<file path="config.mk">
export PLATFORM = asap7
export DESIGN_NAME = key_bounce_gen
export DESIGN_NICKNAME = d
export VERILOG_FILES = /design/src/rtl/key_bounce_gen.sv
export SDC_FILE = /design/constraint.sdc
export NUM_CORES = 1
export LEC_CHECK = 0
export ABC_AREA = 1
export ABC_CLOCK_PERIOD_IN_PS = 305
export BUFFER_PORTS_ARGS = -buffer_cell BUFx4_ASAP7_75t_R
export CAP_MARGIN = 10
export CELL_PAD_IN_SITES_DETAIL_PLACEMENT = 0
export CELL_PAD_IN_SITES_GLOBAL_PLACEMENT = 2
export CORE_ASPECT_RATIO = 0.7
export CORE_MARGIN = 1
export CORE_UTILIZATION = 35
export CORNER = TC
export DETAILED_ROUTE_END_ITERATION = 6
export PLACE_DENSITY_LB_ADDON = 0.05
export SLEW_MARGIN = 40
export SYNTH_ARGS = -nofsm -noshare
export SYNTH_HDL_FRONTEND = slang
export SYNTH_SLANG_ARGS = --single-unit
</file>
<file path="constraint.sdc">
# times in ps, capacitances in fF
create_clock -name sys_clk -period 305 [get_ports sys_clk]
set_input_delay 0 -clock sys_clk [delete_from_list [all_inputs] [get_ports sys_clk]]
set_output_delay 0 -clock sys_clk [all_outputs]
set_load 2 [all_outputs]
</file>
<file path="src/rtl/key_bounce_gen.sv">
// Mechanical push-button emulator: drives an active-low key line through press bounce,
// a stable low hold and release bounce after a start pulse, then reports done.
module key_bounce_gen #(
   parameter int unsigned BOUNCE_NUM = 2,
   parameter int unsigned SEG_W      = 4,
   parameter logic [31:0] HOLD_CYC   = 32'd1000,
   parameter bit          RAND_EN    = 1'b1,
   parameter logic [15:0] SEED       = 16'hACE1
) (
   input  logic sys_clk,
   input  logic sys_rst_n,
   input  logic start,
   output logic key_out,
   output logic busy,
   output logic done
);

   // state   | meaning
   // IDLE    | key released, waiting for start
   // PRESS_B | press bounce segments, first low, last high
   // HOLD    | stable low for HOLD_CYC cycles
   // REL_B   | release bounce segments, first high, last low
   typedef enum logic [1:0] {IDLE, PRESS_B, HOLD, REL_B} state_t;

   localparam logic [15:0]  SEED_EFF = (SEED == 16'h0000) ? 16'hACE1 : SEED;
   localparam logic [15:0]  TAPS     = 16'hB400;
   localparam int unsigned  NSEG     = 2 * BOUNCE_NUM;
   localparam int unsigned  IDX_W    = $clog2(NSEG + 2);
   localparam logic [IDX_W-1:0] NSEG_V  = IDX_W'(NSEG);
   localparam logic [IDX_W-1:0] IDX_ONE = IDX_W'(1);
   localparam logic [SEG_W:0]   SEG_ONE = (SEG_W + 1)'(1);
   localparam logic [SEG_W:0]   SEG_MAX = SEG_ONE << SEG_W;
   localparam logic [31:0]      HOLD_ONE = 32'd1;

   state_t           state;
   logic [SEG_W:0]   seg_cnt;
   logic [IDX_W-1:0] seg_left;
   logic [31:0]      hold_cnt;
   logic [15:0]      lfsr;
   logic [SEG_W:0]   seg_len;
   logic [15:0]      lfsr_nxt;

   always_comb begin
      seg_len  = SEG_MAX;
      if (RAND_EN) begin
         seg_len = {1'b0, lfsr[SEG_W-1:0]} + SEG_ONE;
      end
      lfsr_nxt = lfsr[0] ? ((lfsr >> 1) ^ TAPS) : (lfsr >> 1);
   end

   always_ff @(posedge sys_clk or negedge sys_rst_n) begin
      if (!sys_rst_n) begin
         state    <= IDLE;
         key_out  <= 1'b1;
         busy     <= 1'b0;
         done     <= 1'b0;
         seg_cnt  <= '0;
         seg_left <= '0;
         hold_cnt <= '0;
         lfsr     <= SEED_EFF;
      end else begin
         done <= 1'b0;
         case (state)
            IDLE: begin
               // a start arriving while done is still high belongs to the old sequence
               if (start && !done) begin
                  key_out <= 1'b0;
                  busy    <= 1'b1;
                  if (NSEG == 0) begin
                     state    <= HOLD;
                     hold_cnt <= HOLD_CYC;
                  end else begin
                     state    <= PRESS_B;
                     seg_cnt  <= seg_len;
                     seg_left <= NSEG_V;
                     lfsr     <= lfsr_nxt;
                  end
               end
            end
            PRESS_B: begin
               if (seg_cnt != SEG_ONE) begin
                  seg_cnt <= seg_cnt - SEG_ONE;
               end else if (seg_left == IDX_ONE) begin
                  state    <= HOLD;
                  hold_cnt <= HOLD_CYC;
                  key_out  <= 1'b0;
               end else begin
                  seg_left <= seg_left - IDX_ONE;
                  seg_cnt  <= seg_len;
                  lfsr     <= lfsr_nxt;
                  key_out  <= ~key_out;
               end
            end
            HOLD: begin
               if (hold_cnt != HOLD_ONE) begin
                  hold_cnt <= hold_cnt - HOLD_ONE;
               end else if (NSEG == 0) begin
                  state   <= IDLE;
                  key_out <= 1'b1;
                  busy    <= 1'b0;
                  done    <= 1'b1;
               end else begin
                  state    <= REL_B;
                  key_out  <= 1'b1;
                  seg_cnt  <= seg_len;
                  seg_left <= NSEG_V;
                  lfsr     <= lfsr_nxt;
               end
            end
            REL_B: begin
               if (seg_cnt != SEG_ONE) begin
                  seg_cnt <= seg_cnt - SEG_ONE;
               end else if (seg_left == IDX_ONE) begin
                  state   <= IDLE;
                  key_out <= 1'b1;
                  busy    <= 1'b0;
                  done    <= 1'b1;
               end else begin
                  seg_left <= seg_left - IDX_ONE;
                  seg_cnt  <= seg_len;
                  lfsr     <= lfsr_nxt;
                  key_out  <= ~key_out;
               end
            end
            default: state <= IDLE;
         endcase
      end
   end

endmodule
</file>
==> metrics, run 1 <==
Max stage delay on crit path=approximately 68 ps; Max Root-Sink Buffers=2; Final Cell Area=74.7 sq um; CTS tree=built; final core utilization=0.437; critical-path maximum fanout=16; M4 WL=62 microns; CTS Buf Count=9; actual slew at the worst max-slew pin=a little over 100 ps; H-tree depth=3; Synth top area share=0.375; Crit. path cell count=11; Chip Width=17.9 microns; count of cell types in the netlist=29; Via density=around 6.3; global-route wire length before repair=approximately 2000 microns; M2 WL=~630 microns; DRC viols=0; grt ovf=0; leakage=approximately 70 nW; clk root buf=BUFx4; Gate power share=0.036; syn avg cell area=roughly 0.14 sq um; switching power=between 100 and 150 uW; Ys Warns=1; R2R setup slack=between 8 and 9 ps; WP data required=351 ps; Core Footprint=between 150 and 200 sq um; largest net degree at the start of global routing=53; CTS clk-pin slew, worst paths=~24 ps; Bufs and invs on worst path=3; Pre-Repair DR Iteration Count=3; sequential share of power=0.448; Cells after Synth=approximately 460; WL/cell=about 1.8 microns; vias in the first global route=3,815; r2r worst-path depth=11; initial cell density of the core=0.361; crit share post-route=0.972; share of post-route cells with drive strength above 1=0.269; clock latency on the worst-skew pair=roughly 63 ps; unrepaired setup endpoints after global routing=yes; cell mode on critical path=NAND2x1; Slew Limit Fails=0; crit-path cells=NAND2x1 > BUFx3 > INVx1 > NAND2x1 > NOR2x1 > NAND2x1 > NOR2x1 > OAI21x1 > BUFx6f > OAI21x1 > NAND2x1; FP Rows=40; status=finished, final reports clean; Sw Ratio=0.294; routed vias=between 4,000 and 5,000; clock share of power=0.516; leading area contributor after synthesis=DFFASRHQNx1; main area contributors after synthesis=DFFASRHQNx1 (37%), NAND2x1 (12%), OAI21x1 (8.7%); critical path's slowest cell=DFFASRHQNx1; n_diodes=0; Worst Setup SP=hold_cnt[3]$_DFFE_PN0P_; final WL=1240 microns; fill count=916; IO Count=6; global-route usage over all layers=0.0676; final clock skew=approximately 4 ps; Main synth FF type=DFFASRHQNx1; M3 wire len=~530 microns; mapped cell area=just over 60 sq um; Final nets=592; antenna-violating nets left=0; die area=between 200 and 250 sq um; Multi-input gate area=~35 sq um; Post-synth ARST share=1.00; worst r2r src=hold_cnt[3]$_DFFE_PN0P_; Yosys reg bits=between 60 and 70; Seq. cell area=about 23 sq um; HPWL after DPL=878 microns; ratio of total power to cell area=about 5000 nW/um^2; minimum clock period=roughly 300 ps; Area Growth Syn to Fin=21.0%; Hold Violations, Final=0; cell family contributing the most delay on the critical path=simple AND/OR/NAND/NOR gates; GP Congestion=about 0.53; post-synthesis sequential area ratio=0.375; Setup crit end kind=register; fmax=around 3.4 GHz; endpoints failing setup=0; critical path class=register to register; CP startpoint kind=register; worst hold path class=input port to asynchronous set/reset pin; Iteration-0 DRC Markers=between 60 and 70; chip height=~13 microns; placed inst area=about 70 sq um; Internal=266 uW; max-cap viol count=0; WP data arrival=about 340 ps; Worst R2R End=lfsr[13]$_DFFE_PN1P_; clk sinks=61; I/O Buffers=5; Worst Setup EP=lfsr[13]$_DFFE_PN1P_; Rel. slew slack=0.681; Max IR drop VDD=around 2400 uV
## logic make-up after synthesis
group / count (synthesis) / share of synthesized area
xor gates and xnor gates: 24 / 0.0624
AOI/OAI and AO/OA: 98 / 0.184
DFF: 61 / 0.375
buffers and inverters: 79 / 0.0725
other: 1 / 0.000709
and+or+nand+nor: 192 / 0.306
## stage by stage
step,hold WS (ps),instances,total power [mW],setup WS [ps],TNS [ps]
CTS,7.97,662,0.382,0.550,0
floorplan,-26.7,515,0.180,0.970,0
detailed placement,35.5,636,0.186,-3.19,-3.19
finish,6.34,674,0.378,8.41,0
global placement,35.0,636,0.186,-2.40,-2.40
global route,3.64,674,0.391,-4.78,-38.4
## power groups by stage
stage / combinational, mW / sequential, mW / clock [mW]
2_1_floorplan: 0.00523 / 0.175 / 0
3_3_place_gp: 0.0112 / 0.175 / 0
3_5_place_dp: 0.0112 / 0.175 / 0
4_1_cts: 0.0136 / 0.169 / 0.199
5_1_grt: 0.0148 / 0.169 / 0.207
6_report: 0.0136 / 0.169 / 0.195
## cells in the mapped netlist (4+ instances only)
cell and n:
NAND2x1 83, OR2x2 4, NOR2x1 51, AOI21x1 18, DFFASRHQNx1 61, BUFx2 9
XNOR2x2 10, INVx1 57, OAI21x1 46, AND2x2 7, AND3x1 14, OA21x2 9
BUFx3 6, NAND3x1 22, OAI22x1 11, XOR2x2 14, AO21x1 12
## cell usage in the layout (no fill, tap or decap), types with 9 or more instances in the layout
master       synthesis  routed
NOR2x1              51      45
OAI21x1             46      46
INVx1               57      57
BUFx4                0      14
OA21x2               9       9
AND3x1              14      14
XNOR2x2             10      10
OAI22x1             11      11
AOI21x1             18      18
NOR2x2               3       9
NAND3x1             22      22
XOR2x2              14      14
AO21x1              12      12
BUFx3                6      64
NAND2x1             83      80
TIEHIx1              1      61
DFFASRHQNx1         61      61
## tightest hold or removal path: stages
cell,delay [ps]
BUFx2,13
BUFx2,15
BUFx2,16
BUFx4,22
BUFx8,38
## final cells by class
type,instances,share of cell area
inverter,61,0.0371
clock buffer,12,0.0197
tap,80,0.0312
tie,61,0.0357
multi-input combinational,314,0.463
clock inverter,4,0.00468
sequential,61,0.310
timing repair buffer,81,0.0988
## flip-flops by register name, indices dropped and copies added (netlist names)
| register | cells |
|---|---|
| busy | 1 |
| done | 1 |
| hold_cnt | 32 |
| key_out | 1 |
| lfsr | 16 |
| seg_cnt | 5 |
| seg_left | 3 |
| state | 2 |
## worst min-delay path by stage
stage                     startpoint             endpoint  slack [ps]
after floorplan            sys_rst_n  key_out$_DFFE_PN1P_         -27
after global placement         start     busy$_DFFE_PN0P_          35
after detailed placement       start     busy$_DFFE_PN0P_          36
after CTS                  sys_rst_n  lfsr[9]$_DFFE_PN0P_           8
after global routing       sys_rst_n  lfsr[9]$_DFFE_PN0P_           4
final                      sys_rst_n  lfsr[9]$_DFFE_PN0P_           6
## per-layer routing
metal / vias up / part of all wire / track usage
M1: 1648 / - / -
M2: 2450 / 0.51 / 0.188
M3: 119 / 0.43 / 0.114
M4: 14 / 0.050 / 0.0186
M5: 0 / 0.013 / 0.0140
M6: 0 / 0 / 0
M7: - / 0 / 0
## repair_timing
action | in CTS | in global routing
pin swaps | 0 | 4
endpoints found under the hold margin | 62 | 0
endpoints found under the setup margin | 3 | 39
hold buffers | 8 | 0
setup buffers | 2 | 12
Power figures use the tool's default switching activity.
==> inputs of run 2 (changes only) <==
Settings changed: CORE_UTILIZATION 35 to 39, GPL_TIMING_DRIVEN set to 0.
==> run 2 against run 1 <==
  * Die area down 8.9%
  * First-iteration DRC count up 13%
  * Critical endpoint is now hold_cnt[17]$_DFFE_PN0P_
  * Sequential cell count unchanged
==> metrics, run 2 (synthesis gave the netlist of run 1 again) <==
status=finished, final reports clean; max-cap viol count=0; Top reg by flops=hold_cnt; actual slew at the worst max-slew pin=approximately 75 ps; IO Count=6; Max IR drop VDD=2130 uV; minimum clock period=between 200 and 300 ps; final WL=approximately 1200 microns; DRC viols=0; chip height=about 13 microns; clk sinks=61; share of post-route cells with drive strength above 1=0.295; commonest non-fill, non-tap cell in the layout=NAND2x1; Via density=6.34; critical path class=register to register; GP Congestion=roughly 0.52; grt ovf=0; ratio of total power to cell area=just under 5000 nW/um^2; CTS tree=built; worst hold path class=input port to asynchronous set/reset pin; WP data arrival=roughly 340 ps; antenna-violating nets left=0; clock latency on the worst-skew pair=about 63 ps; Chip Width=~17 microns; largest net degree at the start of global routing=53; Core Footprint=153 sq um; Pre-Repair DR Iteration Count=3; HPWL after DPL=838 microns; Final Power=374 uW; clk root buf=BUFx4; Iteration-0 DRC Markers=71; most frequent cells in the layout=NAND2x1 (76), DFFASRHQNx1 (61), TIEHIx1 (61); unrepaired setup endpoints after global routing=yes; Setup crit end kind=register; Rel. slew slack=0.766; critical path's slowest cell=DFFASRHQNx1; Slew Limit Fails=0; cell mode on critical path=NAND2x1; vias in the first global route=between 3,000 and 4,000; H-tree depth=3; crit-path cells=NAND2x1 > NOR2x2 > NAND2x1 > NOR2x2 > NAND2x1 > XNOR2x2 > OAI22x1; fmax=3.36 GHz; critical-path maximum fanout=6; Final nets=598; I/O Buffers=5; leakage=between 70 and 80 nW; CP startpoint kind=register; die area=213 sq um; WP data required=347 ps; global-route usage over all layers=0.0741; Max Root-Sink Buffers=2; initial cell density of the core=0.402; largest registers=hold_cnt (32), lfsr (16), seg_cnt (5); Sum Neg Setup Slack=0 ps; global-route wire length before repair=~1900 microns; Hold Violations, Final=0; Max stage delay on crit path=78 ps; routed vias=4,280; crit share post-route=0.976; CTS Buf Count=9; n_diodes=0; FP Rows=38; Hold WS=approximately 4.0 ps; WL/cell=between 1.5 and 2 microns; endpoints failing setup=0; Largest register FFs=32; Area Growth Syn to Fin=23.2%; CTS clk-pin slew, worst paths=21 ps; final clock skew=around 4.0 ps
[run 2: where the power goes]
group / leakage, nW / total, mW / switching (mW) / internal (mW)
logic: 58.8 / 0.0150 / 0.0112 / 0.00376
registers: 10.9 / 0.170 / 0 / 0.169
clock network: 2.23 / 0.189 / 0.0838 / 0.105
total: 72.0 / 0.374 / 0.0950 / 0.279
[run 2: final timing paths]
kind,startpoint,to,slack [ps],cells past startpoint
worst min-delay path,sys_rst_n,lfsr[4]$_DFFE_PN0P_,4,5
worst min register to register,busy$_DFFE_PN0P_,busy$_DFFE_PN0P_,58,1
worst max-delay path,hold_cnt[7]$_DFFE_PN0P_,hold_cnt[17]$_DFFE_PN0P_,7,7
worst max register to register,hold_cnt[7]$_DFFE_PN0P_,hold_cnt[17]$_DFFE_PN0P_,7,7
min in group sys_clk,start,busy$_DFFE_PN0P_,15,6
max in group asynchronous,sys_rst_n,hold_cnt[17]$_DFFE_PN0P_,234,6
[run 2: critical path, delay by kind of cell (launching register included)]
kind	cells	cell delay (ps)
simple gates	5	145
compound gates	1	13
flops	1	78
xor+xnor	1	38
[run 2: stage by stage]
step | area, sq um | instances | setup WS (ps) | util
2_1_floorplan | 64.4 | 515 | 0.970 | -
3_3_place_gp | 67.1 | 596 | -30.5 | 0.437
3_5_place_dp | 67.1 | 596 | -30.5 | 0.437
4_1_cts | 72.3 | 643 | -1.68 | 0.471
5_1_grt | 76.1 | 675 | -4.27 | 0.496
6_report | 76.1 | 675 | 7.32 | 0.496
[run 2: layout make-up]
type	count	area, sq um
multi-input cells	314	35.0
flip-flops and latches	61	23.1
repair buffers	69	6.42
inverters	61	2.83
fillers	843	77.4
tie cells	61	2.67
well taps	76	2.22
plain buffers	18	1.98
clock buffers	15	1.79
[run 2: routing by layer]
metal  vias to the layer above  routed length (microns)  GRT usage
M7                           -                        0          0
M6                           0                        0          0
M5                           0                       16     0.0159
M4                          13                       77     0.0199
M3                         156                      513      0.124
M2                        2452                      618      0.207
M1                        1659                        -          -
[run 2: repair_timing]
item / 4_1_cts / 5_1_grt
pin swaps: 8 / 6
hold buffers: 8 / 0
endpoints found under the setup margin: 53 / 51
gates resized for setup: 21 / 15
setup buffers: 24 / 29
hold endpoints to repair: 58 / 0
gates cloned: 0 / 1
==> inputs of run 3 (changes only) <==
Settings changed: ABC_AREA 1 to not set, CORE_UTILIZATION 39 to 40.
==> run 3 against run 2 <==
  * The flow now finishes with violations (negative setup slack)
  * Worst setup slack got worse by 13 ps
  * Hold slack improved by 12 ps
  * First-iteration DRC count rose by 9.9%
  * Register-to-register slack got worse by 13 ps
  * Routed wire length fell by 8.5%
  * Synthesized cell count fell by 26%
  * Core utilization rose by 1.5 points
  * Cell count fell by 18%
  * Sequential cell count did not move
  * Clock power barely moved
  * Sequential share of layout area rose by 4.8 points
  * Final area fell by 14%
==> metrics, run 3 <==
DRC viols=0; placed inst area=between 50 and 60 sq um; most frequent cells in the layout=DFFASRHQNx1 (61), TIEHIx1 (61), BUFx3 (58); worst hold path class=input port to asynchronous set/reset pin; leakage=around 59 nW; Chip Width=approximately 16 microns; Final Power=roughly 1.3 mW; switching power=between 500 and 600 uW; Post-Place Cells=around 470; Core Footprint=129 sq um; unrepaired setup endpoints after global routing=yes; leading area contributor after synthesis=DFFASRHQNx1; Ys Warns=1; die area=roughly 180 sq um; antenna-violating nets left=0; Gate power share=0.577; Synth top area share=0.444; critical-path maximum fanout=9; vias in the first global route=about 3,200; largest net degree at the start of global routing=between 50 and 60; worst slack at placement=-24.9 ps; Final Cell Area=approximately 66 sq um; GP Congestion=approximately 0.55; global-route wire length before repair=1750 microns; Seq. cell area=23.1 sq um; ranking of synthesized cells by instance count=DFFASRHQNx1 (61), AND2x2 (31), AND3x1 (30); fmax=between 3 and 4 GHz; Yosys reg bits=61; Max IR drop VDD=around 5200 uV; Slew Limit Fails=0; share of post-route cells with drive strength above 1=0.405; Area Growth Syn to Fin=25.8%; count of cell types in the netlist=43; global-route usage over all layers=0.0769; Internal=787 uW; Iteration-0 DRC Markers=78; main area contributors after synthesis=DFFASRHQNx1 (44%), AND2x2 (5.2%), AOI21x1 (5.1%); routed vias=3,831; clk root buf=BUFx4; critical path class=register to register; status=finished, violations left; ratio of total power to cell area=~20,000 nW/um^2; actual slew at the worst max-slew pin=170 ps; n_diodes=0; CTS Buf Count=9; post-synthesis sequential area ratio=0.444; Sw Ratio=0.402; CTS clk-pin slew, worst paths=about 24 ps; CTS tree=built; mapped cell area=roughly 52 sq um; minimum clock period=~310 ps; Cells after Synth=approximately 340; CP startpoint kind=register; sequential share of power=0.277; Post-synth ARST share=1.00; clk sinks=61; Hold WS=between 15 and 20 ps; Final nets=480; fill count=roughly 730; IO Count=6; Rel. slew slack=0.469; count leader, synth=DFFASRHQNx1; initial cell density of the core=0.405; failing checks=negative setup slack; WP data required=~350 ps; final worst slack=-5.91 ps; Largest register FFs=32; largest registers=hold_cnt (32), lfsr (16), seg_cnt (5); final WL=1120 microns; FP Rows=35; H-tree depth=3; crit share post-route=1.02; I/O Buffers=5; HPWL after DPL=~680 microns; Max Root-Sink Buffers=2; grt ovf=0; final core utilization=0.510; max-cap viol count=0; Multi-input gate area=roughly 27 sq um; endpoints failing setup=7; Layout Cells excl Fill=between 500 and 600; Setup crit end kind=register; clock latency on the worst-skew pair=about 64 ps; Hold Violations, Final=0; Pre-Repair DR Iteration Count=2; chip height=11.6 microns; Sum Neg Setup Slack=-23.2 ps; Top reg by flops=hold_cnt; Main synth FF type=DFFASRHQNx1; syn avg cell area=between 0.15 and 0.2 sq um; final clock skew=around 4.6 ps; WP data arrival=approximately 360 ps; clock share of power=0.146; WL/cell=roughly 2 microns; Via density=6.94
## run 3: timing repair
action / in CTS / in global routing
hold endpoints to repair: 62 / 0
hold buffers: 7 / 0
pin swaps: 10 / 12
resized for setup: 7 / 8
gates cloned: 2 / 3
endpoints found under the setup margin: 41 / 27
setup buffers: 38 / 15
## run 3: power by group through the flow
stage          clock, mW  sequential [mW]  combinational [mW]
4_1_cts            0.196            0.364               0.711
3_3_place_gp           0            0.399               0.595
2_1_floorplan          0            0.385               0.533
5_1_grt            0.204            0.370               0.790
6_report           0.192            0.365               0.760
3_5_place_dp           0            0.400               0.597
## run 3: final timing paths
path / end / slack (ps) / startpoint / depth (start not counted)
hold reg to reg: lfsr[7]$_DFFE_PN1P_ / 56 / lfsr[7]$_DFFE_PN1P_ / 1
hold / removal: key_out$_DFFE_PN1P_ / 16 / sys_rst_n / 5
min in group sys_clk: busy$_DFFE_PN0P_ / 18 / start / 5
setup / recovery: seg_cnt[1]$_DFFE_PN0P_ / -6 / hold_cnt[2]$_DFFE_PN0P_ / 7
setup reg to reg: seg_cnt[1]$_DFFE_PN0P_ / -6 / hold_cnt[2]$_DFFE_PN0P_ / 7
max in group asynchronous: lfsr[8]$_DFFE_PN0P_ / 230 / sys_rst_n / 5
## run 3: worst max-delay path, cell delays in order (launching register included)
cell and delay [ps]:
DFFASRHQNx1 74, AND4x1 38, AND5x2 48, AND3x1 33, OA211x2 34, BUFx12f 21
AND3x1 25, OR3x2 17
## run 3: final cells by class
class / count / share of cell area
repair buffers: 70 / 0.0936
clock buffers: 12 / 0.0229
tie cells: 61 / 0.0407
plain buffers: 13 / 0.0244
clock inverters: 4 / 0.00511
flip-flops and latches: 61 / 0.352
multi-input cells: 236 / 0.412
inverters: 25 / 0.0173
well taps: 70 / 0.0311
## run 3: per-layer routing
metal / track usage / up-vias / wire length [microns]
M1: - / 1411 / -
M2: 0.212 / 2242 / 550
M3: 0.129 / 162 / 487
M4: 0.0226 / 16 / 70
M5: 0.0160 / 0 / 14
M6: 0 / 0 / 0
M7: 0 / - / 0
## run 3: cell families (layout without fill, tap and decap cells)
logic type | after synthesis | after routing | share of synthesized area
AOI/OAI and AO/OA | 80 | 80 | 0.180
buffers and inverters | 39 | 124 | 0.0573
xor gates and xnor gates | 12 | 12 | 0.0375
other | 1 | 61 | 0.000839
DFF | 61 | 61 | 0.444
and+or+nand+nor | 144 | 144 | 0.281
